**src/rtl/if_fetch_pkg.sv**
```systemverilog
// ---------------------------------------------------------------------------
// if_fetch_pkg
// Shared types and constants for the instruction-fetch stage.
//   inst_addr_t / inst_t : instruction address and instruction word buses
//   ZERO_WORD            : all-zero word, used as the NOP bubble
//   PC_STEP_DEF          : default byte step between sequential fetches
//   if_state_e           : fetch FSM states (BOOT, WAIT, HOLD)
// ---------------------------------------------------------------------------
package if_fetch_pkg;

  localparam int INST_ADDR_W = 32;
  localparam int INST_W      = 32;

  typedef logic [INST_ADDR_W-1:0] inst_addr_t;
  typedef logic [INST_W-1:0]      inst_t;

  localparam inst_t       ZERO_WORD   = '0;
  localparam int unsigned PC_STEP_DEF = 4;

  // BOOT : out of reset, no request issued yet
  // WAIT : a memory request is outstanding
  // HOLD : a fetched word is parked in the skid buffer, no request out
  typedef enum logic [1:0] {
    IF_BOOT = 2'd0,
    IF_WAIT = 2'd1,
    IF_HOLD = 2'd2
  } if_state_e;

endpackage

```
**src/rtl/if_fetch_skid_buf.sv**
```systemverilog
// ---------------------------------------------------------------------------
// if_fetch_skid_buf
// One-entry pc+instruction holding register. Catches a fetched word that
// arrives while the pipeline is stalled so it can be replayed later.
// Ports:
//   i_clk, i_rst_n : clock, asynchronous active-low reset
//   i_load         : capture i_pc / i_inst, mark full
//   i_clear        : drop the entry (wins over i_load)
//   i_pc, i_inst   : word to capture
//   o_full         : entry holds a valid word
//   o_pc, o_inst   : stored word
// ---------------------------------------------------------------------------
module if_fetch_skid_buf
  import if_fetch_pkg::*;
(
  input  logic       i_clk,
  input  logic       i_rst_n,
  input  logic       i_load,
  input  logic       i_clear,
  input  inst_addr_t i_pc,
  input  inst_t      i_inst,
  output logic       o_full,
  output inst_addr_t o_pc,
  output inst_t      o_inst
);

  logic       r_full;
  inst_addr_t r_pc;
  inst_t      r_inst;

  // A clear comes from a branch redirect, so it must discard the entry even
  // if a load is requested in the same cycle.
  always_ff @(posedge i_clk or negedge i_rst_n) begin
    if (!i_rst_n) begin
      r_full <= 1'b0;
      r_pc   <= '0;
      r_inst <= ZERO_WORD;
    end else if (i_clear) begin
      r_full <= 1'b0;
      r_pc   <= '0;
      r_inst <= ZERO_WORD;
    end else if (i_load) begin
      r_full <= 1'b1;
      r_pc   <= i_pc;
      r_inst <= i_inst;
    end
  end

  assign o_full = r_full;
  assign o_pc   = r_pc;
  assign o_inst = r_inst;

endmodule

```
**src/rtl/if_fetch.sv**
```systemverilog
// ---------------------------------------------------------------------------
// if_fetch
// Instruction-fetch stage. Owns the PC, fetches words from instruction
// memory over a req/ack handshake and presents pc/instruction to IF/ID.
// Honours the IF/ID stall and branch-redirect controls; bubbles are zero.
// Parameters:
//   RESET_PC : first fetch address after reset
//   PC_STEP  : byte increment between sequential fetches
// Ports:
//   i_clk, i_rst_n        : clock, asynchronous active-low reset
//   i_stall               : IF/ID is not loading this cycle
//   i_branch              : redirect request (highest priority)
//   i_branch_target       : redirect PC, low two bits ignored
//   o_imem_req/o_imem_addr: registered fetch request and address
//   i_imem_ack/i_imem_rdata: one-cycle ack with data in the same cycle
//   o_if_pc/o_if_inst/o_if_valid : word toward IF/ID
// Optional build macro IF_PERF_CNT_EN adds:
//   o_fetch_cnt : count of accepted (non-stale) fetches
//   o_stall_cnt : count of cycles stalled while holding a valid word
// ---------------------------------------------------------------------------
module if_fetch
  import if_fetch_pkg::*;
#(
  parameter inst_addr_t  RESET_PC = 32'h0000_0000,
  parameter int unsigned PC_STEP  = PC_STEP_DEF
) (
  input  logic       i_clk,
  input  logic       i_rst_n,
  input  logic       i_stall,
  input  logic       i_branch,
  input  inst_addr_t i_branch_target,
  output logic       o_imem_req,
  output inst_addr_t o_imem_addr,
  input  logic       i_imem_ack,
  input  inst_t      i_imem_rdata,
  output inst_addr_t o_if_pc,
  output inst_t      o_if_inst,
  output logic       o_if_valid
`ifdef IF_PERF_CNT_EN
  ,
  output logic [31:0] o_fetch_cnt,
  output logic [31:0] o_stall_cnt
`endif
);

  if_state_e  r_state,     w_state_nxt;
  inst_addr_t r_pc,        w_pc_nxt;
  logic       r_imem_req,  w_imem_req_nxt;
  inst_addr_t r_imem_addr, w_imem_addr_nxt;
  logic       r_stale,     w_stale_nxt;
  inst_addr_t r_if_pc,     w_if_pc_nxt;
  inst_t      r_if_inst,   w_if_inst_nxt;
  logic       r_if_valid,  w_if_valid_nxt;

  logic       w_skid_load;
  logic       w_skid_clear;
  logic       w_skid_full;
  inst_addr_t w_skid_pc;
  inst_t      w_skid_inst;

  inst_addr_t w_target;
  inst_addr_t w_seq_addr;

  assign w_target   = i_branch_target & ~inst_addr_t'(3);
  assign w_seq_addr = r_imem_addr + inst_addr_t'(PC_STEP);

  if_fetch_skid_buf u_skid (
    .i_clk   (i_clk),
    .i_rst_n (i_rst_n),
    .i_load  (w_skid_load),
    .i_clear (w_skid_clear),
    .i_pc    (r_imem_addr),
    .i_inst  (i_imem_rdata),
    .o_full  (w_skid_full),
    .o_pc    (w_skid_pc),
    .o_inst  (w_skid_inst)
  );

  // FSM state register.
  always_ff @(posedge i_clk or negedge i_rst_n) begin
    if (!i_rst_n) r_state <= IF_BOOT;
    else          r_state <= w_state_nxt;
  end

  // Datapath registers: PC, request, stale flag and IF/ID-facing outputs.
  always_ff @(posedge i_clk or negedge i_rst_n) begin
    if (!i_rst_n) begin
      r_pc        <= RESET_PC;
      r_imem_req  <= 1'b0;
      r_imem_addr <= RESET_PC;
      r_stale     <= 1'b0;
      r_if_pc     <= ZERO_WORD;
      r_if_inst   <= ZERO_WORD;
      r_if_valid  <= 1'b0;
    end else begin
      r_pc        <= w_pc_nxt;
      r_imem_req  <= w_imem_req_nxt;
      r_imem_addr <= w_imem_addr_nxt;
      r_stale     <= w_stale_nxt;
      r_if_pc     <= w_if_pc_nxt;
      r_if_inst   <= w_if_inst_nxt;
      r_if_valid  <= w_if_valid_nxt;
    end
  end

  // Next-state logic. A request in flight cannot be aborted, so a redirect
  // that arrives without an ack only marks the pending reply as stale; the
  // reply is dropped on arrival and the redirected PC is fetched instead.
  // The PC register always holds the address of the next word to request.
  always_comb begin
    w_state_nxt     = r_state;
    w_pc_nxt        = r_pc;
    w_imem_req_nxt  = r_imem_req;
    w_imem_addr_nxt = r_imem_addr;
    w_stale_nxt     = r_stale;
    w_skid_load     = 1'b0;
    w_skid_clear    = 1'b0;
    w_if_pc_nxt     = r_if_pc;
    w_if_inst_nxt   = r_if_inst;
    w_if_valid_nxt  = r_if_valid;

    // Outputs hold while stalled and turn into a bubble otherwise, unless
    // a word is delivered below.
    if (!i_stall) begin
      w_if_inst_nxt  = ZERO_WORD;
      w_if_valid_nxt = 1'b0;
    end

    if (i_branch) begin
      w_pc_nxt       = w_target;
      w_if_inst_nxt  = ZERO_WORD;
      w_if_valid_nxt = 1'b0;
      w_skid_clear   = 1'b1;
      case (r_state)
        IF_WAIT: begin
          if (i_imem_ack) begin
            w_imem_addr_nxt = w_target;
            w_stale_nxt     = 1'b0;
          end else begin
            w_stale_nxt     = 1'b1;
          end
        end
        default: begin
          w_state_nxt     = IF_WAIT;
          w_imem_req_nxt  = 1'b1;
          w_imem_addr_nxt = w_target;
        end
      endcase
    end else begin
      case (r_state)
        IF_BOOT: begin
          w_state_nxt     = IF_WAIT;
          w_imem_req_nxt  = 1'b1;
          w_imem_addr_nxt = r_pc;
        end
        IF_WAIT: begin
          if (i_imem_ack) begin
            if (r_stale) begin
              w_stale_nxt     = 1'b0;
              w_imem_addr_nxt = r_pc;
            end else if (!i_stall) begin
              w_if_pc_nxt     = r_imem_addr;
              w_if_inst_nxt   = i_imem_rdata;
              w_if_valid_nxt  = 1'b1;
              w_pc_nxt        = w_seq_addr;
              w_imem_addr_nxt = w_seq_addr;
            end else begin
              // Park the word and stop fetching until the stall clears.
              w_skid_load    = 1'b1;
              w_imem_req_nxt = 1'b0;
              w_pc_nxt       = w_seq_addr;
              w_state_nxt    = IF_HOLD;
            end
          end
        end
        IF_HOLD: begin
          if (!i_stall && w_skid_full) begin
            w_if_pc_nxt     = w_skid_pc;
            w_if_inst_nxt   = w_skid_inst;
            w_if_valid_nxt  = 1'b1;
            w_skid_clear    = 1'b1;
            w_imem_req_nxt  = 1'b1;
            w_imem_addr_nxt = r_pc;
            w_state_nxt     = IF_WAIT;
          end
        end
        default: begin
          w_state_nxt = IF_BOOT;
        end
      endcase
    end
  end

  assign o_imem_req  = r_imem_req;
  assign o_imem_addr = r_imem_addr;
  assign o_if_pc     = r_if_pc;
  assign o_if_inst   = r_if_inst;
  assign o_if_valid  = r_if_valid;

`ifdef IF_PERF_CNT_EN
  logic        w_fetch_accept;
  logic [31:0] r_fetch_cnt;
  logic [31:0] r_stall_cnt;

  assign w_fetch_accept = !i_branch && (r_state == IF_WAIT) && i_imem_ack && !r_stale;

  // Free-running wrap-around event counters.
  always_ff @(posedge i_clk or negedge i_rst_n) begin
    if (!i_rst_n) begin
      r_fetch_cnt <= '0;
      r_stall_cnt <= '0;
    end else begin
      if (w_fetch_accept)        r_fetch_cnt <= r_fetch_cnt + 32'd1;
      if (i_stall && r_if_valid) r_stall_cnt <= r_stall_cnt + 32'd1;
    end
  end

  assign o_fetch_cnt = r_fetch_cnt;
  assign o_stall_cnt = r_stall_cnt;
`endif

endmodule
```
**config.mk**
```make
export PLATFORM = asap7
export DESIGN_NAME = if_fetch
export DESIGN_NICKNAME = d
export VERILOG_FILES = /design/src/rtl/if_fetch_pkg.sv /design/src/rtl/if_fetch_skid_buf.sv /design/src/rtl/if_fetch.sv
export SDC_FILE = /design/constraint.sdc
export NUM_CORES = 1
export LEC_CHECK = 0
export BUFFER_PORTS_ARGS = -buffer_cell BUFx2_ASAP7_75t_R
export CAP_MARGIN = 40
export CORE_ASPECT_RATIO = 0.75
export CORE_UTILIZATION = 36
export CORNER = BC
export DETAILED_ROUTE_END_ITERATION = 12
export HOLD_SLACK_MARGIN = 15.0
export SKIP_LAST_GASP = 1
export SLEW_MARGIN = 30
export SYNTH_ARGS = -nofsm -noshare
export SYNTH_HDL_FRONTEND = slang
export SYNTH_SLANG_ARGS = --single-unit
```
**constraint.sdc**
```tcl
# times in ps, capacitances in fF
create_clock -name i_clk -period 380 [get_ports i_clk]
set_input_delay 57 -clock i_clk [delete_from_list [all_inputs] [get_ports i_clk]]
set_output_delay 57 -clock i_clk [all_outputs]
set_load 2 [all_outputs]
```
==> results of run 1 <==
through the flow:
step                power (mW)  hold WS [ps]  std cells  cell area (µm²)   util
floorplan                 1.57          37.0       1226              163      -
global placement          1.79          38.1       1457              174  0.410
detailed placement        1.80          38.5       1459              174  0.411
CTS                       2.62          17.0       1545              187  0.440
global route              2.70          16.8       1546              187  0.440
finish                    2.61          18.8       1546              187  0.440
area by class of cell:
type / count / area [µm²]
fill: 2171 / 237
sequential: 198 / 75.1
multi-input combinational: 580 / 64.9
timing repair buffer: 248 / 19.1
tie: 198 / 8.66
inverter: 158 / 6.91
clock buffer: 18 / 5.48
tap: 132 / 3.85
clock inverter: 14 / 2.97
power by group through the flow:
stage	Sequential [mW]	Combinational [mW]	Clock, mW
CTS	0.940	0.857	0.828
global placement	0.951	0.839	0
floorplan	0.886	0.687	0
detailed placement	0.954	0.842	0
finish	0.942	0.854	0.815
global route	0.951	0.897	0.848
flip-flops by register name (all words and copies together), names as in the netlist:
signal / count
r_pc: 32
o_imem_addr: 32
o_if_pc: 32
r_stale: 1
r_state: 2
u_skid.o_inst: 32
u_skid.o_full: 1
o_imem_req: 1
o_if_inst: 32
o_if_valid: 1
u_skid.o_pc: 32
cells in the final DEF, fill, tap and decap left out, types with 15 or more instances in the layout:
master       count
AO21x1          69
OAI22x1         66
OAI21x1         23
OA211x2         15
AND3x1          47
INVx1          158
BUFx3           19
DFFASRHQNx1    198
NOR2x1          54
AO221x1         16
OA222x2         32
BUFx16f         16
OR3x1           32
OA21x2          58
BUFx2          218
NAND2x1         53
TIEHIx1        198
per-layer routing:
metal | up-vias | GRT usage | routed length, µm
M4 | 147 | 0.0261 | 363
M2 | 6634 | 0.238 | 1660
M6 | 0 | 0 | 0
M7 | - | 0 | 0
M3 | 786 | 0.161 | 1710
M5 | 0 | 0.0249 | 163
M1 | 4098 | - | -
final timing paths:
check                                      start                 to  cells past startpoint
worst max-delay path              o_imem_addr[6]    o_imem_addr[31]                      6
worst min-delay path            i_imem_rdata[20]  u_skid.o_inst[20]                      4
worst max register to register    o_imem_addr[6]    o_imem_addr[31]                      6
worst min register to register   u_skid.o_pc[20]    u_skid.o_pc[20]                      1
max in group asynchronous                i_rst_n            r_pc[2]                      4
min in group asynchronous                i_rst_n        o_if_pc[12]                      3
kinds of logic (layout without fill, tap and decap cells):
group | after synthesis | count (layout) | synth area share
xor+xnor | 17 | 17 | 0.0179
simple gates | 234 | 234 | 0.138
flops | 198 | 198 | 0.487
other cells | 1 | 198 | 0.000284
buf+inv | 250 | 438 | 0.0912
compound gates | 329 | 329 | 0.266
worst reg2reg max path: stages, from the launching register on:
cell and delay, ps:
DFFASRHQNx1 68, OR4x1 45, OR3x1 43, OR3x2 53, OR3x1 45, OA211x2 29
OAI22x1 9
==> results by group, run 1 <==
Pwr
  • Peak supply drop: 4870 µV
  • Pwr Density: around 14000 nW/µm²
  • Combinational share of power: 0.327
  • Leak: 82.5 nW
  • Sequential cell fraction of total power: 0.361
  • Clock network power share: 0.312
  • Cell-internal power: 1.65 mW
  • Sw frac: 0.368
  • Psw: 0.962 mW

Timing
  • Max-slew violation count: 0
  • Period minus WS final: 308 ps
  • Final WS setup: 71.6 ps
  • Slew margin rel.: 0.358
  • RSZ-0062 raised after global routing: false
  • Pin slew with the least headroom to its limit: 205 ps
  • Final setup violation count: 0
  • Final hold vios: 0
  • Highest clock rate: 3.24 GHz
  • Crit share post-route: 0.812
  • Setup TNS: 0 ps
  • Clock skew: around 6 ps

GRT
  • Largest net degree at the start of global routing: 85
  • All-Layer GR Usage: 0.0914
  • Vias in the first global route: about 10000
  • Global-route wire length before repair: slightly below 6000 µm
  • Grt ovf: 0

Routing
  • Post-DRT Antenna Nets: 0
  • Routed vias: ~12000
  • WL/cell: ~2.5 µm
  • DRT iter0 DRCs: 355
  • First-pass iteration count of the detailed router: 4
  • Via-to-Cell Ratio: 7.55
  • # DRC: 0
  • Final wirelength: 3910 µm

Synth
  • Distinct cells, synth: 40
  • Ys async rst share: 1.00
  • Number of synthesized register bits: about 200
  • Yosys warnings: 1
  • Count leader, synth: DFFASRHQNx1
  • Post-synthesis cell count: approximately 1000
  • Post-synth top cells: DFFASRHQNx1, INVx1, BUFx2, AO21x1, OAI22x1
  • Post-synthesis cell area: 154 µm²
  • Yosys top cell area share: 0.487
  • Top_reg_cell synth: DFFASRHQNx1
  • Sequential cell area fraction in the yosys report: 0.487
  • Area leader, netlist: DFFASRHQNx1
  • Largest cells by area after synthesis: DFFASRHQNx1, OAI22x1, INVx1
  • Syn Area/Cell: 0.150 µm²

Critical path
  • CP required: ~430 ps
  • CP Data Arrival Time: 354 ps
  • CP Buf/Inv Count: 0
  • Worst-path maximum fanout: 15
  • Crit-path most repeated cell: OR3x1
  • CP endpoint kind: flip-flop
  • R2R Setup Slk: just over 70 ps
  • Crit-path cells: OR4x1, OR3x1, OR3x2, OR3x1, OA211x2, OAI22x1
  • Critical path's top delay family: simple AND/OR/NAND/NOR gates
  • Crit path max-delay cell type: DFFASRHQNx1
  • Crit start category: flip-flop
  • Worst path max stage delay: 68 ps
  • Kind of critical path: flip-flop to flip-flop

Placed design
  • Final RePlAce weighted congestion: 0.576
  • Port Buffer Count: 164
  • Pre-CTS setup slack: 79.2 ps
  • DP Wirelength: 2660 µm

Floorplanning
  • Core area: 424 µm²
  • Die height: roughly 20 µm
  • Top-Level Pins: roughly 170
  • Std-Cell Rows: between 60 and 70
  • Die width: ~26 µm
  • Full die area: 515 µm²
  • Initial Util: 0.363

Clock tree
  • Clock slew at reported path FFs: roughly 15 ps
  • Root buffer cell: BUFx8
  • Num CTS Buffers: 17
  • Clock Latency Late Sink: 63 ps
  • TritonCTS clock tree: done
  • # clock sinks: 198
  • CTS resizes: 0
  • Clock Tree Buf Depth: 2
  • # H-tree levels: 4
  • Setup Buffers After CTS: 0
  • Hold-fix buffers, CTS: 54

Cells and area
  • Antenna cell count: 0
  • Layout cell share with drive strength beyond 1: 0.315
  • NumNets Final: approximately 1500
  • Syn-to-layout area delta: 21.4%

Hold path
  • Worst min path class: input pin to flip-flop

Run
  • Maxcap violations: 0

Status
  • Status: completed
(Power assumes the default switching activity.)
==> run 2: changes to the inputs <==
Settings changed: ABC_AREA set to 1.
Clock period 380 ps to 310 ps, I/O delays scaled along.
==> run 2 against run 1 <==
Net effect:
- sequential power rose by 56%
- clock power increased by 26%
- clock skew rose by 0.29 ps
- critical endpoint is now r_pc[31]
- largest power group is now combinational logic
==> results by group, run 2 <==
Timing
  • Min Hold Slack: 19.2 ps (was 18.8 ps)
  • Setup TNS: 0 ps (unchanged)
  • Final hold vios: 0 (unchanged)
  • Highest clock rate: 3.54 GHz (was 3.24 GHz)
  • Slew margin rel.: 0.563 (was 0.358)
  • Clock skew: 6.47 ps (was 6.18 ps)
  • Period minus WS final: 283 ps (was 308 ps)
  • RSZ-0062 raised after global routing: false (unchanged)
  • Max-slew violation count: 0 (unchanged)
  • Crit share post-route: 0.912 (was 0.812)
  • Final setup violation count: 0 (unchanged)
  • Pin slew with the least headroom to its limit: 140 ps (was 205 ps)

Cells and area
  • Layout cell share with drive strength beyond 1: 0.267 (was 0.315)
  • NumNets Final: 1672 (was 1470)
  • Most frequent cells in the layout: BUFx2, DFFASRHQNx1, TIEHIx1 (unchanged)
  • Design area: 202 µm² (was 187 µm²)
  • Antenna cell count: 0 (unchanged)
  • Most common cell after layout, fill and taps aside: BUFx2 (unchanged)
  • Post-layout util: 0.444 (was 0.440)
  • Syn-to-layout area delta: 21.1% (was 21.4%)
  • Non-Filler Instances: 1752 (was 1546)

Routing
  • WL/cell: 2.33 µm (was 2.53 µm)
  • Routed vias: 12300 (was 11700)
  • Post-DRT Antenna Nets: 0 (unchanged)
  • DRT iter0 DRCs: 260 (was 355)
  • Final wirelength: 4080 µm (was 3910 µm)
  • First-pass iteration count of the detailed router: 4 (unchanged)
  • Via-to-Cell Ratio: 7.00 (was 7.55)
  • # DRC: 0 (unchanged)

Floorplanning
  • Top-Level Pins: 167 (unchanged)
  • Die height: 20.6 µm (was 19.9 µm)
  • Std-Cell Rows: 68 (was 66)
  • Die width: 26.8 µm (was 25.9 µm)
  • Full die area: 554 µm² (was 515 µm²)
  • Core area: 455 µm² (was 424 µm²)
  • Initial Util: 0.366 (was 0.363)

GRT
  • Grt ovf: 0 (unchanged)
  • All-Layer GR Usage: 0.0894 (was 0.0914)
  • Global-route wire length before repair: 6220 µm (was 5880 µm)
  • Vias in the first global route: 11100 (was 10500)
  • Largest net degree at the start of global routing: 49 (was 85)

Placed design
  • Post-Place Cell Area: 188 µm² (was 174 µm²)
  • Port Buffer Count: 164 (unchanged)
  • Final RePlAce weighted congestion: 0.576 (about the same)
  • Post-Place Cells: 1626 (was 1459)
  • DP Wirelength: 2980 µm (was 2660 µm)

Critical path
  • Worst-path maximum fanout: 15 (unchanged)
  • CP Data Arrival Time: 328 ps (was 354 ps)
  • Kind of critical path: flip-flop to flip-flop (unchanged)
  • CP required: 355 ps (was 425 ps)
  • Crit start category: flip-flop (unchanged)
  • R2R Setup Slk: 27 ps (was 72 ps)
  • CP endpoint kind: flip-flop (unchanged)

Synth
  • Number of synthesized register bits: 198 (unchanged)
  • Count leader, synth: DFFASRHQNx1 (unchanged)
  • Ys async rst share: 1.00 (unchanged)
  • Top_reg_cell synth: DFFASRHQNx1 (unchanged)
  • Largest cells by area after synthesis: DFFASRHQNx1, NOR2x1, AO21x1 (was DFFASRHQNx1, OAI22x1, INVx1)
  • Post-synthesis cell count: 1183 (was 1029)
  • Sequential cell area fraction in the yosys report: 0.450 (was 0.487)
  • Post-synth top cells: DFFASRHQNx1, INVx1, NOR2x1, AO21x1, NAND2x1 (was DFFASRHQNx1, INVx1, BUFx2, AO21x1, OAI22x1)
  • Yosys top cell area share: 0.450 (was 0.487)
  • Syn Area/Cell: 0.141 µm² (was 0.150 µm²)
  • Post-synthesis cell area: 167 µm² (was 154 µm²)
  • Distinct cells, synth: 34 (was 40)
  • Area leader, netlist: DFFASRHQNx1 (unchanged)
  • Yosys warnings: 1 (unchanged)

Run
  • Maxcap violations: 0 (unchanged)

Clock tree
  • Num CTS Buffers: 17 (unchanged)
  • TritonCTS clock tree: done (unchanged)
  • Clock Tree Buf Depth: 2 (unchanged)
  • Clock Latency Late Sink: 63 ps (about the same)
  • Clock slew at reported path FFs: 13 ps (was 15 ps)
  • # H-tree levels: 4 (unchanged)
  • CTS resizes: 0 (unchanged)
  • Root buffer cell: BUFx8 (unchanged)
  • Setup Buffers After CTS: 0 (unchanged)
  • # clock sinks: 198 (unchanged)

Status
  • Status: completed (unchanged)

Pwr
  • Pwr Density: 22100 nW/µm² (was 14000 nW/µm²)
  • Leak: 93.3 nW (was 82.5 nW)
  • Peak supply drop: 7640 µV (was 4870 µV)

Hold path
  • Worst min path class: input pin to flip-flop (unchanged)
## run 2: layout make-up
type                    instances  area (µm²)
inverters                     160        7.20
clock inverters                 8       0.904
fillers                      2330         253
flip-flops and latches        198        75.1
well taps                     136        3.97
tie cells                     198        8.66
repair buffers                287        22.3
multi-input cells             741        77.2
clock buffers                  24        6.56
## run 2: critical path, stage by stage (launching register included)
cell         delay (ps)
DFFASRHQNx1          54
INVx2                11
NOR2x1               13
AND3x1               50
NOR2x2               44
INVx1                52
OAI22x1              20
AOI21x1              12
## run 2: where the power goes
| part | internal (mW) | leakage (nW) | switching (mW) |
|---|---|---|---|
| Combinational | 0.766 | 64.4 | 1.21 |
| Clock | 0.618 | 7.04 | 0.408 |
| Sequential | 1.19 | 21.9 | 0.273 |
## run 2: cells by family after synthesis
group / count (synthesis) / synth area share
AO/OA/AOI/OAI: 374 / 0.252
AND/OR/NAND/NOR: 359 / 0.203
buffers and inverters: 243 / 0.0870
flip-flops: 198 / 0.450
XOR/XNOR: 8 / 0.00770
other: 1 / 0.000262
## run 2: per-layer routing
layer	part of all wire	routed length, µm	track usage
M5	0.033	133	0.0230
M3	0.45	1840	0.162
M2	0.42	1730	0.229
M4	0.091	371	0.0265
M6	0	0	0
M7	0	0	0
## run 2: what timing repair did
| action | in CTS | in global routing |
|---|---|---|
| hold endpoints to repair | 132 | 0 |
| hold buffers | 94 | 0 |
| setup endpoints to repair | 0 | 0 |
## run 2: path summary, 6_finish.rpt
| check | start | to | cells past startpoint |
|---|---|---|---|
| max | r_state[1] | r_pc[31] | 7 |
| min reg2reg | r_pc[1] | o_imem_addr[1] | 1 |
| max in group asynchronous | i_rst_n | o_imem_addr[19] | 5 |
| min in group asynchronous | i_rst_n | r_pc[7] | 4 |
| min | i_imem_ack | r_pc[4] | 3 |
| max reg2reg | r_state[1] | r_pc[31] | 7 |
## run 2: stage by stage
stage	total power, mW	setup WS [ps]
after global routing	4.63	21.6
final	4.47	27.3
after global placement	3.42	35.0
after floorplan	3.04	105
after CTS	4.49	33.4
after detailed placement	3.43	37.7
==> run 3: changes to the inputs <==
Settings changed: RECOVER_POWER set to 25.
==> run 3 against run 2 <==
Net effect:
- combinational power about the same
- utilization about the same
- flip-flop and latch count unchanged
- routed wire length about the same
- via count increased by 0.47%
- fmax increased by 0.40%
- setup slack improved by 1.1 ps
- final cell count unchanged
- clock skew increased by 0.056 ps
- clock power about the same
- cell area decreased by 0.10%
- hold slack got worse by 0.097 ps
- largest cell class unchanged
- highest routed layer unchanged
==> results by group, run 3 (synthesis results as in run 2) <==
Floorplanning
  • Core area: 455 µm² (unchanged)
  • Top-Level Pins: 167 (unchanged)
  • Die height: 20.6 µm (unchanged)
  • Std-Cell Rows: 68 (unchanged)
  • Die width: 26.8 µm (unchanged)
  • Initial Util: 0.366 (unchanged)
  • Full die area: 554 µm² (unchanged)

Critical path
  • Critical path depth: 7 (unchanged)
  • Worst-path maximum fanout: 15 (unchanged)
  • CP required: 355 ps (about the same)
  • R2R Setup Slk: 28 ps (was 27 ps)
  • RR Endpoint: r_pc[31] (unchanged)
  • Crit start category: flip-flop (unchanged)
  • Worst reg2reg path startpoint: r_state[1] (unchanged)
  • Critical path's top delay family: simple AND/OR/NAND/NOR gates (unchanged)
  • Worst r2r path cells: 7 (unchanged)
  • Crit-path cells: INVx2, NOR2x1, AND3x1, NOR2x2, INVx1, OAI22x1, AOI21x1 (unchanged)
  • Kind of critical path: flip-flop to flip-flop (unchanged)
  • CP Data Arrival Time: 326 ps (was 328 ps)
  • CP Buf/Inv Count: 2 (unchanged)
  • Worst path max stage delay: 54 ps (about the same)
  • CP endpoint kind: flip-flop (unchanged)
  • Crit path max-delay cell type: DFFASRHQNx1 (unchanged)

Placed design
  • Final RePlAce weighted congestion: 0.576 (unchanged)
  • Port Buffer Count: 164 (unchanged)
  • Pre-CTS setup slack: 37.7 ps (unchanged)
  • DP Wirelength: 2980 µm (unchanged)

Cells and area
  • NumNets Final: 1672 (unchanged)
  • Most frequent cells in the layout: BUFx2, DFFASRHQNx1, TIEHIx1 (unchanged)
  • Syn-to-layout area delta: 20.9% (was 21.1%)
  • Most common cell after layout, fill and taps aside: BUFx2 (unchanged)
  • Layout cell share with drive strength beyond 1: 0.267 (unchanged)
  • Antenna cell count: 0 (unchanged)

Status
  • Status: completed (unchanged)

Hold path
  • Worst min path class: input pin to flip-flop (unchanged)
  • Worst hold endpoint: r_pc[4] (unchanged)
  • Hold path start: i_imem_ack (unchanged)
  • Worst hold stages: 3 (unchanged)

Routing
  • DRT iter0 DRCs: 239 (was 260)
  • First-pass iteration count of the detailed router: 4 (unchanged)
  • Via-to-Cell Ratio: 7.03 (was 7.00)
  • # DRC: 0 (unchanged)
  • Final wirelength: 4080 µm (about the same)
  • WL/cell: 2.33 µm (about the same)
  • Routed vias: 12300 (about the same)
  • Post-DRT Antenna Nets: 0 (unchanged)

Timing
  • Period minus WS final: 282 ps (was 283 ps)
  • Setup TNS: 0 ps (unchanged)
  • Highest clock rate: 3.55 GHz (was 3.54 GHz)
  • Final hold vios: 0 (unchanged)
  • Pin slew with the least headroom to its limit: 185 ps (was 140 ps)
  • Max-slew violation count: 0 (unchanged)
  • Clock skew: 6.53 ps (was 6.47 ps)
  • RSZ-0062 raised after global routing: false (unchanged)
  • Final WS setup: 28.4 ps (was 27.3 ps)
  • Crit share post-route: 0.908 (was 0.912)
  • Final setup violation count: 0 (unchanged)
  • Slew margin rel.: 0.423 (was 0.563)

Clock tree
  • TritonCTS clock tree: done (unchanged)
  • Clock slew at reported path FFs: 13 ps (about the same)
  • # clock sinks: 198 (unchanged)
  • Clock Latency Late Sink: 63 ps (about the same)
  • CTS resizes: 0 (unchanged)
  • Num CTS Buffers: 17 (unchanged)
  • Clock Tree Buf Depth: 2 (unchanged)
  • # H-tree levels: 4 (unchanged)
  • Root buffer cell: BUFx8 (unchanged)

Run
  • Maxcap violations: 0 (unchanged)

GRT
  • Largest net degree at the start of global routing: 49 (unchanged)
  • All-Layer GR Usage: 0.0894 (unchanged)
  • Global-route wire length before repair: 6220 µm (unchanged)
  • Grt ovf: 0 (unchanged)
  • Vias in the first global route: 11100 (unchanged)

Pwr
  • Leak: 93.1 nW (was 93.3 nW)
  • Pwr Density: 22100 nW/µm² (about the same)
  • Peak supply drop: 7640 µV (about the same)
[run 3: cell count changes in the layout (fill, tap and decap cells not counted)]
cell    change
BUFx2       +5
BUFx3       -2
BUFx4       -1
BUFx6f      -2
[run 3: layer usage]
| layer | GRT usage | vias to the layer above | wire (µm) |
|---|---|---|---|
| M1 | - | 4477 | - |
| M2 | 0.229 | 6922 | 1720 |
| M3 | 0.162 | 758 | 1850 |
| M4 | 0.0265 | 158 | 378 |
| M5 | 0.0230 | 0 | 135 |
| M6 | 0 | 0 | 0 |
| M7 | 0 | - | 0 |
[run 3: final cells by class]
cell class | instances | area, µm²
fill | 2334 | 253
multi-input combinational | 741 | 77.2
sequential | 198 | 75.1
timing repair buffer | 287 | 22.1
tie | 198 | 8.66
inverter | 160 | 7.20
clock buffer | 24 | 6.56
tap | 136 | 3.97
clock inverter | 8 | 0.904
[run 3: metrics by stage]
step	total power [mW]	cells	area, µm²	hold slack, ps	util
after CTS	4.49	1752	202	15.5	0.444
after detailed placement	3.43	1626	188	38.3	0.412
after floorplan	3.04	1380	175	29.6	-
after global routing	4.63	1752	202	17.1	0.443
after global placement	3.42	1624	187	38.0	0.411
final	4.46	1752	202	19.1	0.443
[run 3: where the power goes]
group	total [mW]	switching [mW]	internal, mW	leakage [nW]
logic	1.97	1.21	0.764	64.1
registers	1.47	0.274	1.19	21.9
clock network	1.03	0.408	0.617	7.04
total	4.46	1.89	2.57	93.1
[run 3: worst reg2reg max path: cells and delay by family (launching register included)]
family / cells / stage delay (ps)
simple gates: 3 / 108
buf+inv: 2 / 69
flops: 1 / 54
compound gates: 2 / 33
[run 3: how the worst max path moves through the flow]
stage	start	to	slack (ps)
after global routing	r_state[1]	r_pc[25]	22
after global placement	r_state[1]	r_pc[25]	35
final	r_state[1]	r_pc[31]	28
after floorplan	r_state[1]	o_if_pc[0]	105
after detailed placement	r_state[1]	r_pc[31]	38
after CTS	r_state[1]	r_pc[31]	33
[run 3: repair_timing]
item                      CTS  global route
setup buffers               0             0
hold buffers               94             0
hold endpoints to repair  132             0
